Note: the PDK is modified. The flow below ran on IHP SG13G2 with a modified .lib file, in which the cells' delays, pin capacitances and power were randomly rescaled. The results are therefore not those of the original IHP SG13G2. The other PDK files (.lef, .gds, wire RC) are unchanged.

==> config.mk <==
export PLATFORM = ihp-sg13g2
export DESIGN_NAME = uart_rx_flat
export DESIGN_NICKNAME = d
export VERILOG_FILES = /design/src/rtl/uart_pkg.sv /design/src/rtl/uart_rx_if.sv /design/src/rtl/uart_rx_sipo.sv /design/src/rtl/uart_rx.sv /design/src/flat_wrapper.sv
export SDC_FILE = /design/constraint.sdc
export NUM_CORES = 1
export LEC_CHECK = 0
export BUFFER_PORTS_ARGS = -buffer_cell sg13g2_buf_2
export CAP_MARGIN = 25
export CORE_ASPECT_RATIO = 1.4
export CORE_MARGIN = 20
export CORE_UTILIZATION = 50
export CTS_CLUSTER_DIAMETER = 100
export DETAILED_ROUTE_END_ITERATION = 12
export LIB_FILES = /design/modified/sg13g2_stdcell_typ_1p20V_25C.lib
export PLACE_DENSITY = 0.83
export SYNTH_ARGS = -nofsm -noshare
export SYNTH_HDL_FRONTEND = slang
export SYNTH_SLANG_ARGS = --single-unit
==> constraint.sdc <==
create_clock -name clk -period 1.3 [get_ports clk]
set_input_delay 0.13 -clock clk [delete_from_list [all_inputs] [get_ports clk]]
set_output_delay 0.13 -clock clk [all_outputs]
set_load 0.02 [all_outputs]
==> src/rtl/uart_pkg.sv <==
// uart_pkg: shared definitions for the UART receive path.
//   UART_OVERSAMPLE_DEF - default sample_tick pulses per bit period
//   UART_DATA_WIDTH_DEF - default data bits per frame
//   rx_state_e          - receiver FSM state encoding
package uart_pkg;

    localparam int unsigned UART_OVERSAMPLE_DEF = 16;
    localparam int unsigned UART_DATA_WIDTH_DEF = 8;

    typedef enum logic [2:0] {
        StIdle,
        StStart,
        StData,
        StParity,
        StStop
    } rx_state_e;

endpackage

==> src/rtl/uart_rx_if.sv <==
// uart_rx_if: byte-side handshake of the UART receiver.
//   rx_data    - received byte, stable while rx_valid is high
//   rx_valid   - rx_data holds an unconsumed byte
//   rx_ready   - consumer accepts rx_data when rx_valid & rx_ready
//   frame_err  - one-cycle pulse, stop bit sampled low
//   overrun    - one-cycle pulse, frame completed while the held byte was not accepted
//   parity_err - one-cycle pulse, parity mismatch (always 0 without parity support)
// Modports: master = receiver side, slave = byte consumer side.
interface uart_rx_if #(
    parameter int unsigned DATA_WIDTH = uart_pkg::UART_DATA_WIDTH_DEF
) ();

    logic [DATA_WIDTH-1:0] rx_data;
    logic                  rx_valid;
    logic                  rx_ready;
    logic                  frame_err;
    logic                  overrun;
    logic                  parity_err;

    modport master (
        output rx_data,
        output rx_valid,
        output frame_err,
        output overrun,
        output parity_err,
        input  rx_ready
    );

    modport slave (
        input  rx_data,
        input  rx_valid,
        input  frame_err,
        input  overrun,
        input  parity_err,
        output rx_ready
    );

endinterface

==> src/rtl/uart_rx_sipo.sv <==
// uart_rx_sipo: serial-in parallel-out shift register (the receiver's sipo).
// Each shift_en_i loads serial_in_i into the MSB and shifts right, so a stream sent
// LSB-first ends up in natural bit order after WIDTH shifts.
//   clk         - system clock
//   rst_n       - asynchronous active-low reset, clears the register
//   shift_en_i  - shift strobe
//   serial_in_i - serial data bit
//   data_o      - parallel contents
module uart_rx_sipo #(
    parameter int unsigned WIDTH = 8
) (
    input  logic             clk,
    input  logic             rst_n,
    input  logic             shift_en_i,
    input  logic             serial_in_i,
    output logic [WIDTH-1:0] data_o
);

    logic [WIDTH-1:0] data_q, data_d;

    always_comb begin
        data_d = data_q;
        if (shift_en_i) begin
            data_d = {serial_in_i, data_q[WIDTH-1:1]};
        end
    end

    always_ff @(posedge clk or negedge rst_n) begin
        if (!rst_n) begin
            data_q <= '0;
        end else begin
            data_q <= data_d;
        end
    end

    assign data_o = data_q;

endmodule

==> src/rtl/uart_rx.sv <==
// uart_rx: UART receive path. Synchronizes rxd, qualifies the start bit at mid-bit,
// shifts DATA_WIDTH bits in LSB-first, checks the stop bit and presents each byte on a
// valid/ready output register with framing and overrun pulses.
// Optional feature: define UART_RX_PARITY_EN for one even-parity bit after the data.
//   clk         - system clock, all logic on posedge
//   rst_n       - asynchronous active-low reset
//   sample_tick - one-cycle strobe at OVERSAMPLE x baud
//   rxd         - asynchronous serial input, idle high
//   rx_if       - byte-side handshake (master modport)
module uart_rx
    import uart_pkg::*;
#(
    parameter int unsigned DATA_WIDTH = UART_DATA_WIDTH_DEF,
    parameter int unsigned OVERSAMPLE = UART_OVERSAMPLE_DEF
) (
    input  logic       clk,
    input  logic       rst_n,
    input  logic       sample_tick,
    input  logic       rxd,
    uart_rx_if.master  rx_if
);

    localparam int unsigned TickCntW = $clog2(OVERSAMPLE);
    localparam int unsigned BitCntW  = (DATA_WIDTH > 1) ? $clog2(DATA_WIDTH) : 1;
    localparam logic [TickCntW-1:0] TickHalf = TickCntW'(OVERSAMPLE / 2 - 1);
    localparam logic [TickCntW-1:0] TickLast = TickCntW'(OVERSAMPLE - 1);
    localparam logic [BitCntW-1:0]  BitLast  = BitCntW'(DATA_WIDTH - 1);

    rx_state_e             state_q, state_d;
    logic [TickCntW-1:0]   tick_cnt_q, tick_cnt_d;
    logic [BitCntW-1:0]    bit_cnt_q, bit_cnt_d;
    logic                  rxd_meta_q, rxd_sync_q;
    logic                  rxd_prev_q, rxd_prev_d;
    logic [DATA_WIDTH-1:0] rx_data_q, rx_data_d;
    logic                  rx_valid_q, rx_valid_d;
    logic                  frame_err_q, frame_err_d;
    logic                  overrun_q, overrun_d;
    logic                  shift_en;
    logic                  deliver;
    logic [DATA_WIDTH-1:0] sipo_data;
`ifdef UART_RX_PARITY_EN
    logic                  parity_bad_q, parity_bad_d;
    logic                  parity_err_q, parity_err_d;
`endif

    uart_rx_sipo #(
        .WIDTH (DATA_WIDTH)
    ) u_sipo (
        .clk         (clk),
        .rst_n       (rst_n),
        .shift_en_i  (shift_en),
        .serial_in_i (rxd_sync_q),
        .data_o      (sipo_data)
    );

    always_comb begin
        state_d     = state_q;
        tick_cnt_d  = tick_cnt_q;
        bit_cnt_d   = bit_cnt_q;
        rx_data_d   = rx_data_q;
        rx_valid_d  = rx_valid_q;
        frame_err_d = 1'b0;
        overrun_d   = 1'b0;
        shift_en    = 1'b0;
        deliver     = 1'b0;
        // Edge history only moves on ticks so a start edge between ticks is not lost.
        rxd_prev_d  = sample_tick ? rxd_sync_q : rxd_prev_q;
`ifdef UART_RX_PARITY_EN
        parity_bad_d = parity_bad_q;
        parity_err_d = 1'b0;
`endif

        if (rx_valid_q && rx_if.rx_ready) begin
            rx_valid_d = 1'b0;
        end

        if (sample_tick) begin
            case (state_q)
                StIdle: begin
                    // Falling edge only: a stuck-low line cannot retrigger.
                    if (rxd_prev_q && !rxd_sync_q) begin
                        state_d    = StStart;
                        tick_cnt_d = '0;
                    end
                end
                StStart: begin
                    if (tick_cnt_q == TickHalf) begin
                        tick_cnt_d = '0;
                        bit_cnt_d  = '0;
                        state_d    = rxd_sync_q ? StIdle : StData;
                    end else begin
                        tick_cnt_d = tick_cnt_q + 1'b1;
                    end
                end
                StData: begin
                    if (tick_cnt_q == TickLast) begin
                        shift_en   = 1'b1;
                        tick_cnt_d = '0;
                        if (bit_cnt_q == BitLast) begin
                            bit_cnt_d = '0;
`ifdef UART_RX_PARITY_EN
                            state_d   = StParity;
`else
                            state_d   = StStop;
`endif
                        end else begin
                            bit_cnt_d = bit_cnt_q + 1'b1;
                        end
                    end else begin
                        tick_cnt_d = tick_cnt_q + 1'b1;
                    end
                end
`ifdef UART_RX_PARITY_EN
                StParity: begin
                    if (tick_cnt_q == TickLast) begin
                        // Even parity: data plus parity bit must have an even count of ones.
                        parity_bad_d = ^{sipo_data, rxd_sync_q};
                        tick_cnt_d   = '0;
                        state_d      = StStop;
                    end else begin
                        tick_cnt_d = tick_cnt_q + 1'b1;
                    end
                end
`endif
                StStop: begin
                    if (tick_cnt_q == TickLast) begin
                        tick_cnt_d = '0;
                        state_d    = StIdle;
                        if (!rxd_sync_q) begin
                            frame_err_d = 1'b1;
`ifdef UART_RX_PARITY_EN
                        end else if (parity_bad_q) begin
                            parity_err_d = 1'b1;
`endif
                        end else begin
                            deliver = 1'b1;
                        end
                    end else begin
                        tick_cnt_d = tick_cnt_q + 1'b1;
                    end
                end
                default: begin
                    state_d    = StIdle;
                    tick_cnt_d = '0;
                    bit_cnt_d  = '0;
                end
            endcase
        end

        if (deliver) begin
            if (!rx_valid_q || rx_if.rx_ready) begin
                rx_data_d  = sipo_data;
                rx_valid_d = 1'b1;
            end else begin
                overrun_d = 1'b1;
            end
        end
    end

    always_ff @(posedge clk or negedge rst_n) begin
        if (!rst_n) begin
            state_q     <= StIdle;
            tick_cnt_q  <= '0;
            bit_cnt_q   <= '0;
            rxd_meta_q  <= 1'b1;
            rxd_sync_q  <= 1'b1;
            rxd_prev_q  <= 1'b1;
            rx_data_q   <= '0;
            rx_valid_q  <= 1'b0;
            frame_err_q <= 1'b0;
            overrun_q   <= 1'b0;
        end else begin
            state_q     <= state_d;
            tick_cnt_q  <= tick_cnt_d;
            bit_cnt_q   <= bit_cnt_d;
            rxd_meta_q  <= rxd;
            rxd_sync_q  <= rxd_meta_q;
            rxd_prev_q  <= rxd_prev_d;
            rx_data_q   <= rx_data_d;
            rx_valid_q  <= rx_valid_d;
            frame_err_q <= frame_err_d;
            overrun_q   <= overrun_d;
        end
    end

`ifdef UART_RX_PARITY_EN
    always_ff @(posedge clk or negedge rst_n) begin
        if (!rst_n) begin
            parity_bad_q <= 1'b0;
            parity_err_q <= 1'b0;
        end else begin
            parity_bad_q <= parity_bad_d;
            parity_err_q <= parity_err_d;
        end
    end

    assign rx_if.parity_err = parity_err_q;
`else
    assign rx_if.parity_err = 1'b0;
`endif

    assign rx_if.rx_data   = rx_data_q;
    assign rx_if.rx_valid  = rx_valid_q;
    assign rx_if.frame_err = frame_err_q;
    assign rx_if.overrun   = overrun_q;

endmodule

==> src/flat_wrapper.sv <==
// flat-port wrapper written by rule: the top's interface ports become plain ports
module uart_rx_flat import uart_pkg::*;
#(
    parameter int unsigned DATA_WIDTH = UART_DATA_WIDTH_DEF,
    parameter int unsigned OVERSAMPLE = UART_OVERSAMPLE_DEF
)
  (clk, rst_n, sample_tick, rxd, rx_if_rx_data, rx_if_rx_valid, rx_if_frame_err, rx_if_overrun, rx_if_parity_err, rx_if_rx_ready);
  uart_rx_if #(.DATA_WIDTH(DATA_WIDTH)) rx_if_i ();
  input  logic clk;
  input  logic rst_n;
  input  logic sample_tick;
  input  logic rxd;
  output wire logic [$bits(rx_if_i.rx_data)-1:0] rx_if_rx_data;
  output wire logic [$bits(rx_if_i.rx_valid)-1:0] rx_if_rx_valid;
  output wire logic [$bits(rx_if_i.frame_err)-1:0] rx_if_frame_err;
  output wire logic [$bits(rx_if_i.overrun)-1:0] rx_if_overrun;
  output wire logic [$bits(rx_if_i.parity_err)-1:0] rx_if_parity_err;
  input wire logic [$bits(rx_if_i.rx_ready)-1:0] rx_if_rx_ready;
  assign rx_if_rx_data = rx_if_i.rx_data;
  assign rx_if_rx_valid = rx_if_i.rx_valid;
  assign rx_if_frame_err = rx_if_i.frame_err;
  assign rx_if_overrun = rx_if_i.overrun;
  assign rx_if_parity_err = rx_if_i.parity_err;
  assign rx_if_i.rx_ready = rx_if_rx_ready;
  uart_rx #(.DATA_WIDTH(DATA_WIDTH), .OVERSAMPLE(OVERSAMPLE)) u_core (.clk(clk), .rst_n(rst_n), .sample_tick(sample_tick), .rxd(rxd), .rx_if(rx_if_i));
endmodule
==> ihp-sg13g2_excerpts/config.mk <==
# From ihp-sg13g2/config.mk (excerpt)
# The design's config.mk overrides what is set with ?=.
export DONT_USE_CELLS += \
sg13g2_lgcp_1 \
sg13g2_sighold \
sg13g2_slgcp_1 \
sg13g2_dfrbp_2
export IO_PLACER_V ?= Metal2
export IO_PLACER_H ?= Metal3
export CORE_MARGIN ?= 17.5
export PLACE_DENSITY ?= 0.65
export MIN_ROUTING_LAYER    ?= Metal2
export MAX_ROUTING_LAYER    ?= Metal5
==> ihp-sg13g2_excerpts/tech.lef <==
# From ihp-sg13g2/lef/sg13g2_tech.lef (excerpt)
LAYER Metal2
  TYPE ROUTING ;
  DIRECTION VERTICAL ;
  PITCH 0.48 ;
  WIDTH 0.20 ;
END Metal2
LAYER Metal3
  TYPE ROUTING ;
  DIRECTION HORIZONTAL ;
  PITCH 0.42 ;
  WIDTH 0.20 ;
END Metal3
LAYER Metal4
  TYPE ROUTING ;
  DIRECTION VERTICAL ;
  PITCH 0.48 ;
  WIDTH 0.20 ;
END Metal4
LAYER Metal5
  TYPE ROUTING ;
  DIRECTION HORIZONTAL ;
  PITCH 0.42 ;
  WIDTH 0.20 ;
END Metal5
# From ihp-sg13g2/lef/sg13g2_stdcell.lef (excerpt)
SITE CoreSite
  CLASS CORE ;
  SIZE 0.48 BY 3.78 ;
END CoreSite
==> ihp-sg13g2_excerpts/setRC.tcl <==
# From ihp-sg13g2/setRC.tcl (excerpt)
# kohm/um and pF/um, for estimates until the routed wires are extracted.
set_layer_rc -layer Metal2 -resistance 2.53519E-03 -capacitance 1.69121E-04
set_layer_rc -layer Metal3 -resistance 1.54329E-03 -capacitance 1.82832E-04
set_layer_rc -layer Metal4 -resistance 6.31424E-04 -capacitance 1.66454E-04
set_layer_rc -layer Metal5 -resistance 6.84051E-04 -capacitance 8.57431E-05
set_wire_rc -signal -resistance 2.07259E-03 -capacitance 1.73072E-04
set_wire_rc -clock -resistance 2.48603E-03 -capacitance 1.44812E-04
==> ihp-sg13g2_excerpts/modified/cells.lib <==
/* modified .lib (not the original values) */
/* An excerpt, not the whole library; the values are the modified ones that the flow read. It holds,
   for a selection of cell families, the type with the most instances after synthesis (run 1). Some
   cells of the worst setup path after layout (run 1) are included. Some of that path's arcs have
   their delay table, with only the index points near the path's slews and loads. Further tables are
   examples, with their first few index points only. Other cells, attributes and tables are omitted.
   */
/* /design/modified/sg13g2_stdcell_typ_1p20V_25C.lib (modified) */
library (sg13g2_stdcell_typ_1p20V_25C) {
  delay_model : table_lookup;
  capacitive_load_unit (1,pf);
  leakage_power_unit : "1pW";
  time_unit : "1ns";
  voltage_unit : "1V";
  nom_voltage : 1.2;
  power_lut_template (POWER_7x7ds1) {
    variable_1 : input_transition_time;
    variable_2 : total_output_net_capacitance;
  }
  lu_table_template (TIMING_DELAY_7x7ds1) {
    variable_1 : input_net_transition;
    variable_2 : total_output_net_capacitance;
  }
  power_lut_template (passive_POWER_7x1ds1) {
    variable_1 : input_transition_time;
  }
  cell (sg13g2_a21oi_1) {
    area : 9.072;
    cell_leakage_power : 111.043;
    pin (Y) {
      direction : "output";
      function : "!((A1*A2)+B1)";
      timing () {
        related_pin : "A1";
        timing_sense : negative_unate;
        timing_type : combinational;
        cell_rise (TIMING_DELAY_7x7ds1) {
          index_1 ("0.0186, 0.0966, 0.174");
          index_2 ("0.001, 0.0234");
          values ( \
            "0.032368, 0.123305", \
            "0.050127, 0.145702", \
            "0.0598483, 0.164532" \
          );
        }
      }
    }
    pin (A1) {
      direction : "input";
      capacitance : 0.00210974;
    }
    pin (A2) {
      direction : "input";
      capacitance : 0.00213464;
    }
    pin (B1) {
      direction : "input";
      capacitance : 0.0020148;
    }
  }
  cell (sg13g2_and2_1) {
    area : 9.072;
    cell_leakage_power : 104.584;
    pin (X) {
      direction : "output";
      function : "(A*B)";
      timing () {
        related_pin : "A";
        timing_sense : positive_unate;
        timing_type : combinational;
        cell_rise (TIMING_DELAY_7x7ds1) {
          index_1 ("0.0186, 0.0966");
          index_2 ("0.001, 0.0234");
          values ( \
            "0.0397785, 0.0810492", \
            "0.0590923, 0.100947" \
          );
        }
      }
    }
    pin (A) {
      direction : "input";
      capacitance : 0.00175437;
    }
    pin (B) {
      direction : "input";
      capacitance : 0.00174992;
    }
  }
  cell (sg13g2_buf_1) {
    area : 7.2576;
    cell_leakage_power : 153.341;
    pin (X) {
      direction : "output";
      function : "A";
      timing () {
        related_pin : "A";
        timing_sense : positive_unate;
        timing_type : combinational;
        cell_rise (TIMING_DELAY_7x7ds1) {
          index_1 ("0.0966, 0.174, 0.3294, 0.6408");
          index_2 ("0.001, 0.0234");
          values ( \
            "0.0862933, 0.155197", \
            "0.10794, 0.17761", \
            "0.138224, 0.210812", \
            "0.178938, 0.258968" \
          );
        }
      }
    }
    pin (A) {
      direction : "input";
      capacitance : 0.00165227;
    }
  }
  cell (sg13g2_dfrbpq_1) {
    area : 48.9888;
    cell_leakage_power : 433.939;
    pin (Q) {
      direction : "output";
      function : "IQ";
      timing () {
        related_pin : "CLK";
        timing_sense : non_unate;
        timing_type : rising_edge;
        cell_rise (TIMING_DELAY_7x7ds1) {
          index_1 ("0.0186, 0.0966");
          index_2 ("0.0234, 0.039");
          values ( \
            "0.13958, 0.166869", \
            "0.163612, 0.190974" \
          );
        }
      }
    }
    pin (CLK) {
      direction : "input";
      capacitance : 0.00288047;
      internal_power () {
        rise_power (passive_POWER_7x1ds1) {
          index_1 ("0.0186, 0.0966, 0.174");
          values ( \
            "0.0161283, 0.0155643, 0.0156029" \
          );
        }
      }
    }
    pin (D) {
      direction : "input";
      capacitance : 0.0014764;
    }
    pin (RESET_B) {
      direction : "input";
      capacitance : 0.00529013;
    }
    ff (IQ,IQN) {
      clear : "RESET_B'";
      clocked_on : "CLK";
      next_state : "D";
    }
  }
  cell (sg13g2_inv_1) {
    area : 5.4432;
    cell_leakage_power : 83.7943;
    pin (Y) {
      direction : "output";
      function : "!(A)";
    }
    pin (A) {
      direction : "input";
      capacitance : 0.00229396;
    }
  }
  cell (sg13g2_inv_8) {
    area : 18.144;
    pin (Y) {
      direction : "output";
      function : "!(A)";
      timing () {
        related_pin : "A";
        timing_sense : negative_unate;
        timing_type : combinational;
        cell_fall (TIMING_DELAY_7x7ds1) {
          index_1 ("0.0186, 0.0966, 0.174");
          index_2 ("0.001, 0.1872, 0.312");
          values ( \
            "0.011156, 0.0506201, 0.0750022", \
            "0.0217594, 0.0825202, 0.109143", \
            "0.0271038, 0.106282, 0.137588" \
          );
        }
      }
    }
    pin (A) {
      direction : "input";
      capacitance : 0.0179606;
    }
  }
  cell (sg13g2_mux2_1) {
    area : 18.144;
    cell_leakage_power : 182.291;
    pin (X) {
      direction : "output";
      function : "(!S*A0)+(S*A1)";
      internal_power () {
        related_pin : "S";
        rise_power (POWER_7x7ds1) {
          index_1 ("0.0186, 0.0966");
          index_2 ("0.001, 0.0234");
          values ( \
            "0.0131613, 0.0137132", \
            "0.0130289, 0.0135528" \
          );
        }
      }
    }
    pin (A0) {
      direction : "input";
      capacitance : 0.00239127;
    }
    pin (A1) {
      direction : "input";
      capacitance : 0.00248076;
    }
    pin (S) {
      direction : "input";
      capacitance : 0.00434327;
    }
  }
  cell (sg13g2_mux2_2) {
    area : 19.9584;
    pin (X) {
      direction : "output";
      function : "(!S*A0)+(S*A1)";
      timing () {
        related_pin : "A0";
        timing_sense : positive_unate;
        timing_type : combinational;
        cell_rise (TIMING_DELAY_7x7ds1) {
          index_1 ("0.0186, 0.0966");
          index_2 ("0.001, 0.0468, 0.078");
          values ( \
            "0.101713, 0.189571, 0.239531", \
            "0.144289, 0.232652, 0.282529" \
          );
        }
      }
    }
    pin (A0) {
      direction : "input";
      capacitance : 0.00238399;
    }
    pin (A1) {
      direction : "input";
      capacitance : 0.00247273;
    }
    pin (S) {
      direction : "input";
      capacitance : 0.00433627;
    }
  }
  cell (sg13g2_nand2b_1) {
    area : 9.072;
    cell_leakage_power : 176.207;
    pin (Y) {
      direction : "output";
      function : "!(!A_N*B)";
      timing () {
        related_pin : "A_N";
        timing_sense : positive_unate;
        timing_type : combinational;
        cell_rise (TIMING_DELAY_7x7ds1) {
          index_1 ("0.0186, 0.0966, 0.174");
          index_2 ("0.001, 0.0234, 0.039");
          values ( \
            "0.0375047, 0.0846454, 0.11598", \
            "0.0615176, 0.109069, 0.140539", \
            "0.076662, 0.124649, 0.156069" \
          );
        }
      }
    }
    pin (A_N) {
      direction : "input";
      capacitance : 0.00168163;
    }
    pin (B) {
      direction : "input";
      capacitance : 0.00226903;
    }
  }
  cell (sg13g2_nor2_1) {
    area : 7.2576;
    cell_leakage_power : 99.5082;
    pin (Y) {
      direction : "output";
      function : "!(A+B)";
    }
    pin (A) {
      direction : "input";
      capacitance : 0.00285824;
    }
    pin (B) {
      direction : "input";
      capacitance : 0.00274392;
    }
  }
  cell (sg13g2_nor3_2) {
    area : 16.3296;
    pin (Y) {
      direction : "output";
      function : "!(A+B+C)";
      timing () {
        related_pin : "C";
        timing_sense : negative_unate;
        timing_type : combinational;
        cell_rise (TIMING_DELAY_7x7ds1) {
          index_1 ("0.0186, 0.0966");
          index_2 ("0.001, 0.0468");
          values ( \
            "0.0504647, 0.276343", \
            "0.0757849, 0.308295" \
          );
        }
      }
    }
    pin (A) {
      direction : "input";
      capacitance : 0.00541411;
    }
    pin (B) {
      direction : "input";
      capacitance : 0.00540669;
    }
    pin (C) {
      direction : "input";
      capacitance : 0.00523754;
    }
  }
  cell (sg13g2_o21ai_1) {
    area : 9.072;
    cell_leakage_power : 96.2464;
    pin (Y) {
      direction : "output";
      function : "!((A1+A2)*B1)";
      timing () {
        related_pin : "A1";
        timing_sense : negative_unate;
        timing_type : combinational;
        cell_rise (TIMING_DELAY_7x7ds1) {
          index_1 ("0.0186, 0.0966");
          index_2 ("0.001, 0.0234, 0.039");
          values ( \
            "0.0401049, 0.134176, 0.19859", \
            "0.057209, 0.153619, 0.218203" \
          );
        }
      }
      internal_power () {
        related_pin : "B1";
        rise_power (POWER_7x7ds1) {
          index_1 ("0.0186, 0.0966, 0.174");
          index_2 ("0.001, 0.0234");
          values ( \
            "0.00177792, 0.00231708", \
            "0.00161691, 0.00206929", \
            "0.00177258, 0.00191743" \
          );
        }
      }
    }
    pin (A1) {
      direction : "input";
      capacitance : 0.0032704;
    }
    pin (A2) {
      direction : "input";
      capacitance : 0.00324038;
    }
    pin (B1) {
      direction : "input";
      capacitance : 0.00311334;
    }
  }
  cell (sg13g2_or3_2) {
    area : 14.5152;
    cell_leakage_power : 206.166;
    pin (X) {
      direction : "output";
      function : "(A+B+C)";
      timing () {
        related_pin : "B";
        timing_sense : positive_unate;
        timing_type : combinational;
        cell_fall (TIMING_DELAY_7x7ds1) {
          index_1 ("0.0186, 0.0966");
          index_2 ("0.001, 0.0468, 0.078");
          values ( \
            "0.165497, 0.25826, 0.299696", \
            "0.194769, 0.287866, 0.329809" \
          );
        }
      }
    }
    pin (A) {
      direction : "input";
      capacitance : 0.0026374;
    }
    pin (B) {
      direction : "input";
      capacitance : 0.00257197;
    }
    pin (C) {
      direction : "input";
      capacitance : 0.00244464;
    }
  }
  cell (sg13g2_tielo) {
    area : 7.2576;
    cell_leakage_power : 88.5074;
    pin (L_LO) {
      direction : "output";
      function : "0";
    }
  }
  cell (sg13g2_xor2_1) {
    area : 14.5152;
    cell_leakage_power : 173.728;
    pin (X) {
      direction : "output";
      function : "(A^B)";
      timing () {
        related_pin : "A";
        timing_sense : non_unate;
        timing_type : combinational;
        cell_rise (TIMING_DELAY_7x7ds1) {
          index_1 ("0.0186, 0.0966, 0.174");
          index_2 ("0.001, 0.0234, 0.039");
          values ( \
            "0.0499173, 0.162067, 0.238878", \
            "0.0742387, 0.190202, 0.267263", \
            "0.0891225, 0.213886, 0.291592" \
          );
        }
      }
    }
    pin (A) {
      direction : "input";
      capacitance : 0.00557291;
    }
    pin (B) {
      direction : "input";
      capacitance : 0.00498154;
    }
  }
}
# results with the modified .lib
; The excerpt's cells in the synthesized netlist (run 1)
[synth_cells_by_type]
columns = lib_cell, n, total_area_um2
row1 = dfrbpq_1, 32, 1567.6
row2 = o21ai_1, 17, 154.2
row3 = mux2_1, 16, 290.3
row4 = nor2_1, 10, 72.6
row5 = a21oi_1, 6, 54.4
row6 = nand2b_1, 5, 45.4
row7 = mux2_2, 4, 79.8
row8 = and2_1, 4, 36.3
row9 = inv_1, 4, 21.8
row10 = buf_1, 3, 21.8
row11 = nor3_2, 2, 32.7
row12 = inv_8, 1, 18.1
row13 = or3_2, 1, 14.5
row14 = xor2_1, 1, 14.5
row15 = tielo, 1, 7.3
row16 = other types (12), 24, 303.0
row17 = total, 131, 2734.3

; Cell delays on the worst setup path of the routed design (run 1)
; Extracted parasitics: loads include the wires, and delays are computed at the effective capacitance, not at the whole load.
[layout_launch]
path_type = reg2reg
launch_clk_at_ns = 0.2150
[layout_path_arcs]
columns = lib_cell, arc, edge_in_out, input_wire_delay_ns, in_slew_ns, load_cap_pF, cell_delay_ns
row1 = dfrbpq_1, CLK to Q, rise to rise, 0.0000, 0.0436, 0.0246, 0.1493
row2 = inv_8, A to Y, rise to fall, 0.0002, 0.0667, 0.0080, 0.0197
row3 = or3_2, B to X, fall to fall, 0.0000, 0.0122, 0.0240, 0.2096
row4 = nor3_2, C to Y, fall to rise, 0.0001, 0.0741, 0.0407, 0.2683
row5 = buf_1, A to X, rise to rise, 0.0001, 0.3119, 0.0150, 0.1800
row6 = mux2_2, A0 to X, rise to rise, 0.0001, 0.0777, 0.0031, 0.1379
[layout_capture]
arrival_time_ns = 1.1804
required_time_ns = 1.4359
path_slack_ns = 0.2554

# results with the modified .lib
==> impl_metrics.py, run 1 <==
metrics = {
    "detailed_routing": {
        "drt-vias-per-instance": 6.43,
        "routedWlPerCell_um": 25.5,
        "first_pass_iters": 4,
        "drc": 0,
        "vias": 1009,
        "drt-total-wl_mm": 4.01,
        "drtIter0Drc": 62,
        "ant_nets": 0,
    },
    "logic_synthesis": {
        "yosysTopAreaCellShare": 0.573,
        "syn_area_um2": 2730,
        "syn-num-nets": 136,
        "yosysWarnings": 1,
        "yosysTopAreaCell": "dfrbpq_1",
        "syn_inst": 131,
        "ys_seq_area_frac": 0.573,
        "syn_avg_cell_area_um2": 20.9,
        "synth_top_cells_by_area": "dfrbpq_1 (57%), mux2_1 (11%), o21ai_1 (5.6%)",
        "ys_types": 27,
        "synth_seq_cells": 32,
    },
    "global_routing": {
        "grt_max_degree": 9,
        "grt_usage": 0.0463,
        "antenna_found_initial": 0,
        "grt_pass1_vias": 997,
        "grt_pass1_wl_mm": 6.47,
        "overflow": 0,
    },
    "floorplanning": {
        "io_pins": 17,
        "die_w_um": 103,
        "nWellTaps": 0,
        "num_rows": 22,
        "dieArea_um2": 13100,
        "core_area_um2": 5150,
        "start_util": 0.531,
        "die_y_um": 128,
    },
    "clock_network": {
        "insertion_delay_ns": 0.22,
        "cts-root-buf": "buf_4",
        "cts_setup_buffers": 0,
        "clk_pin_slew_ns": 0.04,
        "holdBufCountCts": 0,
        "numCtsBuffers": 9,
        "h-tree-depth": 3,
        "cts_buffer_depth": 2,
        "cts_tree": "built",
        "clock-sinks": 32,
        "ctsResizeCount": 0,
    },
    "sta": {
        "hold_viol": 0,
        "skew_ns": 0.00775,
        "grt_setup_unrepaired": "no",
        "final.setup.worst_slack_ns": 0.255,
        "fin_setup_tns_ns": 0,
        "fanout_violations": 0,
        "fmax_ghz": 0.957,
        "finalMaxSlewViolations": 0,
        "setup_violations": 0,
        "worstMarginPinSlew_ns": 0.312,
        "period_share": 0.804,
        "min_period_ns": 1.04,
        "max_slew_margin": 0.876,
    },
    "pwr": {
        "irDropWorstVdd_mv": 5.20,
        "power.density_nw_per_um2": 1140,
        "p_leak_nw": 217,
    },
    "final_layout": {
        "post-route-cell-area_um2": 2940,
        "fill_cells": 270,
        "nets": 164,
        "antennaDiodeCount": 0,
        "area_growth_pct": 7.70,
        "drive_gt1_frac": 0.204,
        "seq_area_um2": 1570,
        "multi_input_area_um2": 982,
    },
    "worst_setup_path": {
        "required_ns": 1.44,
        "slowest_stage": "nor3_2",
        "critPathTopFamily": "simple AND/OR/NAND/NOR gates",
        "crit_path_max_fanout": 8,
        "crit_path_start_kind": "register",
        "path_buf_inv": 2,
        "crit_path_max_incr_delay_ns": 0.27,
        "crit_chain": "inv_8, or3_2, nor3_2, buf_1, mux2_2",
        "critPathArrivalTime_ns": 1.18,
        "endpoint_kind": "register",
        "worstSetupPathType": "register to register",
    },
    "placed_design": {
        "placed_cell_area_um2": 2800,
        "dp_hpwl_mm": 3.08,
        "pre_cts_slack_ns": 0.280,
        "port_buffers": 15,
        "gp_congestion": 0.474,
    },
    "run_status": {
        "status": "complete, no violations",
    },
    "run": {
        "drv_cap": 0,
    },
    "hold_path": {
        "worstHoldPathType": "input port to register",
    },
}
## path summary, 6_finish.rpt
path / start / end / slack (ns) / depth (start not counted)
min in group asynchronous: rst_n / u_core.tick_cnt_q[3] / 0.10 / 1
setup / recovery: u_core.state_q[1] / u_core.bit_cnt_q[0] / 0.26 / 5
max in group asynchronous: rst_n / u_core.rx_if.rx_data[4] / 0.78 / 3
hold / removal: rx_if_rx_ready / u_core.rx_if.rx_valid / 0.08 / 3
hold reg to reg: u_core.rxd_meta_q / u_core.rxd_sync_q / 0.12 / 0
setup reg to reg: u_core.state_q[1] / u_core.bit_cnt_q[0] / 0.26 / 5
## cell usage in the layout, fill, tap and decap left out, types with 2 or more instances in the layout
cell type  Yosys  final
a21oi_1        6      6
dfrbpq_1      32     32
o21ai_1       17     17
nor3_1         3      3
and2_1         4      4
nand3_1        3      3
buf_2          1     15
nor3_2         2      2
and3_1         3      3
inv_1          4      4
nor2_1        10     10
buf_4          1      9
buf_1          3      9
nand4_1        2      2
nand2b_1       5      5
mux2_2         4      4
nand2_1        5      5
mux2_1        16     16
## metrics by stage
| stage | util | power [mW] | cells | hold slack [ns] |
|---|---|---|---|---|
| floorplan | - | 2.67 | 131 | 0.115 |
| detailed placement | 0.543 | 2.71 | 147 | 0.116 |
| CTS | 0.569 | 3.35 | 156 | 0.00129 |
| finish | 0.572 | 3.35 | 157 | 0.0770 |
| global placement | 0.543 | 2.66 | 147 | 0.115 |
| global route | 0.572 | 3.44 | 157 | 0.0666 |
## state kept, by name, indices dropped and copies added (netlist names)
signal	count
u_core.rxd_sync_q	1
u_core.rx_if.overrun	1
u_core.tick_cnt_q	4
u_core.rx_if.rx_data	8
u_core.rxd_prev_q	1
u_core.rx_if.rx_valid	1
u_core.rxd_meta_q	1
u_core.u_sipo.data_o	8
u_core.bit_cnt_q	3
u_core.rx_if.frame_err	1
u_core.state_q	3
## final cells by class
class	count	area share
Clock buffer	9	0.0444
Inverter	5	0.0136
Multi-Input combinational cell	85	0.333
Sequential cell	32	0.532
Tie cell	1	0.00246
Timing Repair Buffer	25	0.0739
## report_power, final
part           switching [mW]  internal (mW)
Sequential             0.0713           2.14
Combinational           0.228          0.253
Clock                   0.211          0.442
## worst reg2reg max path, stage delays in order, from the launching register on
cell and delay [ns]:
dfrbpq_1 0.15, inv_8 0.02, or3_2 0.21, nor3_2 0.27, buf_1 0.18, mux2_2 0.14
## per-layer routing
metal / global-route usage / part of all wire / wire, um
Metal2: 0.130 / 0.55 / 2190
Metal3: 0.0633 / 0.40 / 1600
Metal4: 0.00268 / 0.053 / 212
Metal5: 0 / 0 / 0
## kinds of logic (layout without fill, tap and decap cells)
logic type,count (synthesis),after routing,synth area share
multiplexers,20,20,0.135
AND/OR/NAND/NOR,41,41,0.142
AO/OA/AOI/OAI,23,23,0.0763
XOR/XNOR,1,1,0.00531
flip-flops,32,32,0.573
buffers and inverters,13,39,0.0650
other,1,1,0.00265
## cell usage after synthesis
| library cell | instances |
|---|---|
| or2_1 | 1 |
| tielo | 1 |
| nand3b_1 | 1 |
| nor2_1 | 10 |
| nor3_2 | 2 |
| nand2_1 | 5 |
| a21oi_1 | 6 |
| nor3_1 | 3 |
| mux2_1 | 16 |
| buf_16 | 1 |
| inv_1 | 4 |
| buf_8 | 2 |
| inv_8 | 1 |
| and3_1 | 3 |
| and4_1 | 1 |
| and2_1 | 4 |
| mux2_2 | 4 |
| o21ai_1 | 17 |
| nand2b_1 | 5 |
| dfrbpq_1 | 32 |
| nand3_1 | 3 |
| or3_2 | 1 |
| nand4_1 | 2 |
| buf_2 | 1 |
| xor2_1 | 1 |
| buf_1 | 3 |
| buf_4 | 1 |
(Power assumes the default switching activity.)
==> run 2, diff against run 1 <==
Clock period 1.3 ns to 1 ns, I/O delays scaled along.
# results with the modified .lib
==> run 2 against run 1 <==
First-iteration DRC count is 23% higher. Utilization is 0.95 points higher. Die area stayed put. Combinational power is 26% higher. Clock skew is 0.0051 ns lower. Cell area is 1.7% higher. Sequential share of layout area is 0.81 points lower. Worst hold slack worse by 0.026 ns. Global-route usage is 0.072 points lower. Sequential power is 31% higher. Register-to-register slack worse by 0.17 ns. Critical path type unchanged. Highest routed layer unchanged.
==> impl_metrics.py, run 2 (synthesized netlist as in run 1, its figures left out) <==
metrics = {
    "detailed_routing": {
        "routedWlPerCell_um": 23.9,
        "drtIter0Drc": 76,
        "vias": 1036,
        "first_pass_iters": 4,
        "drc": 0,
        "drt-total-wl_mm": 3.86,
        "drt-vias-per-instance": 6.43,
        "ant_nets": 0,
        "wl_metal3_mm": 1.54,
        "wl_metal2_mm": 2.23,
        "wl_metal4_um": 84,
    },
    "clock_network": {
        "cts_tree": "built",
        "clock-sinks": 32,
        "cts-root-buf": "buf_4",
        "cts_buffer_depth": 2,
        "insertion_delay_ns": 0.21,
        "clk_pin_slew_ns": 0.04,
        "h-tree-depth": 3,
        "numCtsBuffers": 9,
    },
    "pwr": {
        "internal_power_mw": 3.70,
        "p_leak_nw": 210,
        "irDropWorstVdd_mv": 8.13,
        "p_clk_frac": 0.193,
        "switching_share": 0.146,
        "finalPower_mw": 4.33,
        "p_comb_frac": 0.140,
        "power_switching_mw": 0.634,
        "power.density_nw_per_um2": 1450,
        "p_seq_frac": 0.667,
    },
    "sta": {
        "fmax_ghz": 1.09,
        "max_slew_margin": 0.901,
        "period_share": 0.916,
        "finalMaxSlewViolations": 0,
        "hold_viol": 0,
        "fin_setup_tns_ns": 0,
        "grt_setup_unrepaired": "no",
        "holdWs_ns": 0.0512,
        "setup_violations": 0,
        "skew_ns": 0.00263,
        "min_period_ns": 0.916,
        "worstMarginPinSlew_ns": 0.248,
        "final.setup.worst_slack_ns": 0.0841,
        "fanout_violations": 0,
    },
    "global_routing": {
        "overflow": 0,
        "grt_pass1_vias": 1020,
        "grt_max_degree": 9,
        "antenna_found_initial": 0,
        "grt_pass1_wl_mm": 6.35,
        "grt_usage": 0.0455,
    },
    "run": {
        "drv_cap": 0,
    },
    "floorplanning": {
        "nWellTaps": 0,
        "start_util": 0.531,
        "die_w_um": 103,
        "dieArea_um2": 13100,
        "num_rows": 22,
        "core_area_um2": 5150,
        "io_pins": 17,
        "die_y_um": 128,
    },
    "worst_setup_path": {
        "critPathLaunch": "u_core.state_q[0]",
        "required_ns": 1.14,
        "r2r_cells": 6,
        "crit_path_max_fanout": 8,
        "r2r_end": "u_core.bit_cnt_q[2]",
        "worstReg2RegStart": "u_core.state_q[0]",
        "cp-endpoint": "u_core.bit_cnt_q[2]",
        "critPathArrivalTime_ns": 1.05,
        "reg2reg_setup_slack_ns": 0.08,
        "endpoint_kind": "register",
        "worstSetupPathType": "register to register",
        "crit_path_start_kind": "register",
    },
    "final_layout": {
        "area_growth_pct": 9.49,
        "mostFrequentLayoutCells": "dfrbpq_1 (31), o21ai_1 (17), mux2_1 (16), buf_2 (16), buf_1 (11)",
        "drive_gt1_frac": 0.217,
        "nets": 168,
        "final_common_cell": "dfrbpq_1",
        "antennaDiodeCount": 0,
    },
    "placed_design": {
        "dp_hpwl_mm": 2.94,
        "gp_congestion": 0.474,
        "pre_cts_slack_ns": 0.0468,
        "port_buffers": 15,
    },
    "run_status": {
        "status": "complete, no violations",
    },
    "hold_path": {
        "worstHoldPathType": "input port to register",
        "min_from": "rx_if_rx_ready",
    },
}
-- run 2: cell count changes in the layout (fill, tap and decap cells not counted) --
cell | previous run | this run
buf_8 | 0 | 1
buf_2 | 15 | 16
dfrbpq_1 | 32 | 31
buf_1 | 9 | 11
dfrbpq_2 | 0 | 1
-- run 2: stage by stage --
| stage | cells | utilization | area [um^2] |
|---|---|---|---|
| floorplan | 131 | - | 2730 |
| global placement | 149 | 0.547 | 2810 |
| detailed placement | 149 | 0.547 | 2810 |
| CTS | 159 | 0.575 | 2960 |
| global route | 161 | 0.581 | 2990 |
| finish | 161 | 0.581 | 2990 |
-- run 2: worst min path at each step --
stage | slack [ns] | depth (start not counted) | end
after CTS | 0.04 | 3 | u_core.rx_if.rx_valid
after floorplan | 0.11 | 0 | u_core.rxd_sync_q
after global routing | 0.05 | 3 | u_core.rx_if.rx_valid
after global placement | 0.12 | 0 | u_core.rxd_sync_q
after detailed placement | 0.12 | 0 | u_core.rxd_sync_q
final | 0.05 | 3 | u_core.rx_if.rx_valid
-- run 2: final cells by class --
cell class                 instances  area [um^2]
clock buffer                       9          131
fill                             276         2160
inverter                           5         39.9
multi-input combinational         85          982
sequential                        32         1570
tie                                1         7.26
timing repair buffer              29          265
-- run 2: layer usage --
layer / GRT usage / part of all wire / vias to the layer above
Metal1: - / - / 538
Metal3: 0.0653 / 0.40 / 26
Metal2: 0.126 / 0.58 / 472
Metal5: 0 / 0 / -
Metal4: 0 / 0.022 / 0
-- run 2: worst max-delay path, cell delays in order, from the launching register on --
cell and delay, ns:
dfrbpq_1 0.14, or3_2 0.21, nor3_2 0.14, buf_8 0.12
buf_1 0.10, nand3_1 0.07, o21ai_1 0.05
-- run 2: timing repair --
item,CTS,global route
resized for setup,0,4
hold buffers,1,0
endpoints found under the setup margin,0,4
endpoints found under the hold margin,1,0
setup buffers,0,2
-- run 2: power by group through the flow --
| stage | clock (mW) | sequential (mW) | combinational, mW |
|---|---|---|---|
| 2_1_floorplan | 0 | 2.85 | 0.619 |
| 3_3_place_gp | 0 | 2.90 | 0.558 |
| 3_5_place_dp | 0 | 2.91 | 0.583 |
| 4_1_cts | 0.852 | 2.88 | 0.589 |
| 5_1_grt | 0.906 | 2.90 | 0.656 |
| 6_report | 0.835 | 2.89 | 0.608 |
==> run 3, diff against run 2 <==
Settings changed: ABC_AREA from default to 1, CORE_ASPECT_RATIO 1.4 to default.
# results with the modified .lib
==> run 3 against run 2 <==
Maximum frequency grew 18%. First-iteration DRC count shrank 38%. Total power shrank 8.1%. Clock power is essentially flat. Flip-flop and latch count is the same. Cell count grew 23%. Worst hold slack lost 0.0094 ns. Cell area shrank 1.1%. Synthesized cell count grew 29%. Largest cell class unchanged. Critical endpoint is now u_core.rx_if.rx_data[4]. Count of clock-buffer cells in the layout is the same. Critical path type unchanged.
==> impl_metrics.py, run 3 <==
metrics = {
    "global_routing": {
        "grt_use_metal2": 0.124,
        "grt_usage": 0.0494,
        "grt_max_degree": 9,
        "grt_pass1_wl_mm": 6.66,
        "grt_pass1_vias": 1173,
        "grtUsagemetal4": 0,
        "grt_busiest_layer": "Metal2",
        "antenna_found_initial": 0,
        "overflow": 0,
        "grt_use_metal3": 0.0796,
    },
    "floorplanning": {
        "start_util": 0.538,
        "num_rows": 18,
        "die_w_um": 113,
        "die_y_um": 113,
        "core_area_um2": 4930,
        "io_pins": 17,
        "nWellTaps": 0,
        "dieArea_um2": 12700,
    },
    "logic_synthesis": {
        "syn-num-nets": 174,
        "synth_common_cells": "nand2_1 (44), dfrbpq_1 (32), inv_1 (25), nand3_1 (25), o21ai_1 (18)",
        "synth_top_cells_by_area": "dfrbpq_1 (59%), nand2_1 (12%), nand3_1 (8.5%)",
        "syn_area_um2": 2650,
        "yosysTopAreaCellShare": 0.591,
        "ys.flop_type": "dfrbpq_1",
        "syn_inst": 169,
        "yosysMostFrequentCell": "nand2_1",
        "ys_types": 18,
        "yosysWarnings": 1,
        "ys_seq_area_frac": 0.591,
        "synth_seq_cells": 32,
        "yosysTopAreaCell": "dfrbpq_1",
        "syn_avg_cell_area_um2": 15.7,
    },
    "sta": {
        "final.setup.worst_slack_ns": 0.226,
        "worstMarginPinSlew_ns": 0.196,
        "fanout_violations": 0,
        "grt_setup_unrepaired": "no",
        "min_period_ns": 0.774,
        "finalMaxSlewViolations": 0,
        "setup_violations": 0,
        "max_slew_margin": 0.922,
        "period_share": 0.774,
        "fin_setup_tns_ns": 0,
        "fmax_ghz": 1.29,
        "skew_ns": 0.00432,
        "hold_viol": 0,
    },
    "pwr": {
        "irDropWorstVdd_mv": 10.8,
        "power_switching_mw": 0.527,
        "p_comb_frac": 0.094,
        "p_leak_nw": 196,
        "p_seq_frac": 0.696,
        "p_clk_frac": 0.210,
        "internal_power_mw": 3.45,
        "switching_share": 0.132,
        "power.density_nw_per_um2": 1340,
    },
    "hold_path": {
        "worstHoldPathCells": 2,
        "worstHoldPathType": "input port to register",
    },
    "worst_setup_path": {
        "required_ns": 1.14,
        "r2r_cells": 7,
        "critPathTopFamily": "simple AND/OR/NAND/NOR gates",
        "endpoint_kind": "register",
        "path_buf_inv": 2,
        "worstSetupPathType": "register to register",
        "crit_path_max_incr_delay_ns": 0.17,
        "critPathArrivalTime_ns": 0.91,
        "crit_path_start_kind": "register",
        "slowest_stage": "nand4_1",
        "worst-path-stages": 7,
        "crit_chain": "nand4_1, inv_2, nand2_2, nor2_2, buf_1, nand3_1, nand2_1",
        "crit_path_max_fanout": 6,
    },
    "placed_design": {
        "port_buffers": 15,
        "pre_cts_slack_ns": 0.235,
        "dp_hpwl_mm": 3.14,
        "post-place-cells": 188,
        "gp_congestion": 0.485,
    },
    "run": {
        "drv_cap": 0,
    },
    "clock_network": {
        "h-tree-depth": 3,
        "ctsResizeCount": 0,
        "clock-sinks": 32,
        "numCtsBuffers": 9,
        "insertion_delay_ns": 0.21,
        "cts_tree": "built",
        "clk_pin_slew_ns": 0.04,
        "cts-root-buf": "buf_4",
        "cts_buffer_depth": 2,
    },
    "final_layout": {
        "final_common_cell": "nand2_1",
        "finalNonFillerCells": 198,
        "antennaDiodeCount": 0,
        "fill_cells": 260,
        "mostFrequentLayoutCells": "nand2_1 (44), dfrbpq_1 (32), inv_1 (25), nand3_1 (25), o21ai_1 (18)",
        "area_growth_pct": 11.6,
        "drive_gt1_frac": 0.157,
        "nets": 205,
    },
    "detailed_routing": {
        "first_pass_iters": 4,
        "drt-total-wl_mm": 4.05,
        "routedWlPerCell_um": 20.5,
        "vias": 1157,
        "drtIter0Drc": 47,
        "drt-vias-per-instance": 5.84,
        "drc": 0,
        "ant_nets": 0,
    },
    "run_status": {
        "status": "complete, no violations",
    },
}
run 3: timing repair:
action | in CTS | in global routing
hold buffers | 1 | 0
setup buffers | 0 | 0
endpoints found under the hold margin | 1 | 0
run 3: layer usage:
layer / share of wire / vias up / routed length, um
Metal1: - / 622 / -
Metal2: 0.53 / 516 / 2130
Metal3: 0.46 / 19 / 1840
Metal4: 0.019 / 0 / 78
Metal5: 0 / - / 0
run 3: final timing paths:
| check | slack (ns) | from | to |
|---|---|---|---|
| setup / recovery | 0.23 | u_core.tick_cnt_q[2] | u_core.rx_if.rx_data[4] |
| hold reg to reg | 0.12 | u_core.rxd_meta_q | u_core.rxd_sync_q |
| max in group asynchronous | 0.56 | rst_n | u_core.rx_if.rx_data[2] |
| hold / removal | 0.04 | sample_tick | u_core.rxd_prev_q |
| min in group asynchronous | 0.10 | rst_n | u_core.tick_cnt_q[0] |
| setup reg to reg | 0.23 | u_core.tick_cnt_q[2] | u_core.rx_if.rx_data[4] |
run 3: stage by stage:
| step | hold slack [ns] | area [um^2] | util | power [mW] |
|---|---|---|---|---|
| 2_1_floorplan | 0.115 | 2650 | - | 3.06 |
| 3_3_place_gp | 0.116 | 2810 | 0.571 | 3.14 |
| 3_5_place_dp | 0.117 | 2810 | 0.571 | 3.16 |
| 4_1_cts | 0.0377 | 2960 | 0.600 | 3.99 |
| 5_1_grt | 0.0300 | 2960 | 0.600 | 4.11 |
| 6_report | 0.0418 | 2960 | 0.600 | 3.98 |
run 3: area by class of cell:
class	count	area [um^2]	share of cell area
Clock buffer	9	131	0.0441
Inverter	26	143	0.0484
Multi-Input combinational cell	105	891	0.301
Sequential cell	32	1570	0.529
Tie cell	1	7.26	0.00245
Timing Repair Buffer	25	221	0.0748
run 3: power groups by stage:
stage                     registers (mW)  clock network [mW]  logic [mW]
after floorplan                     2.79                   0       0.278
after global placement              2.79                   0       0.345
after detailed placement            2.80                   0       0.362
after CTS                           2.77               0.853       0.368
after global routing                2.78               0.916       0.420
final                               2.77               0.835       0.374
run 3: kinds of logic (layout without fill, tap and decap cells):
kind of cell           count (synthesis)  in the layout  synth area share
buffers and inverters                 31             60            0.0711
AO/OA/AOI/OAI                         25             25            0.0854
other                                  1              1           0.00273
flip-flops                            32             32             0.591
XOR/XNOR                               1              1           0.00547
AND/OR/NAND/NOR                       79             79             0.245
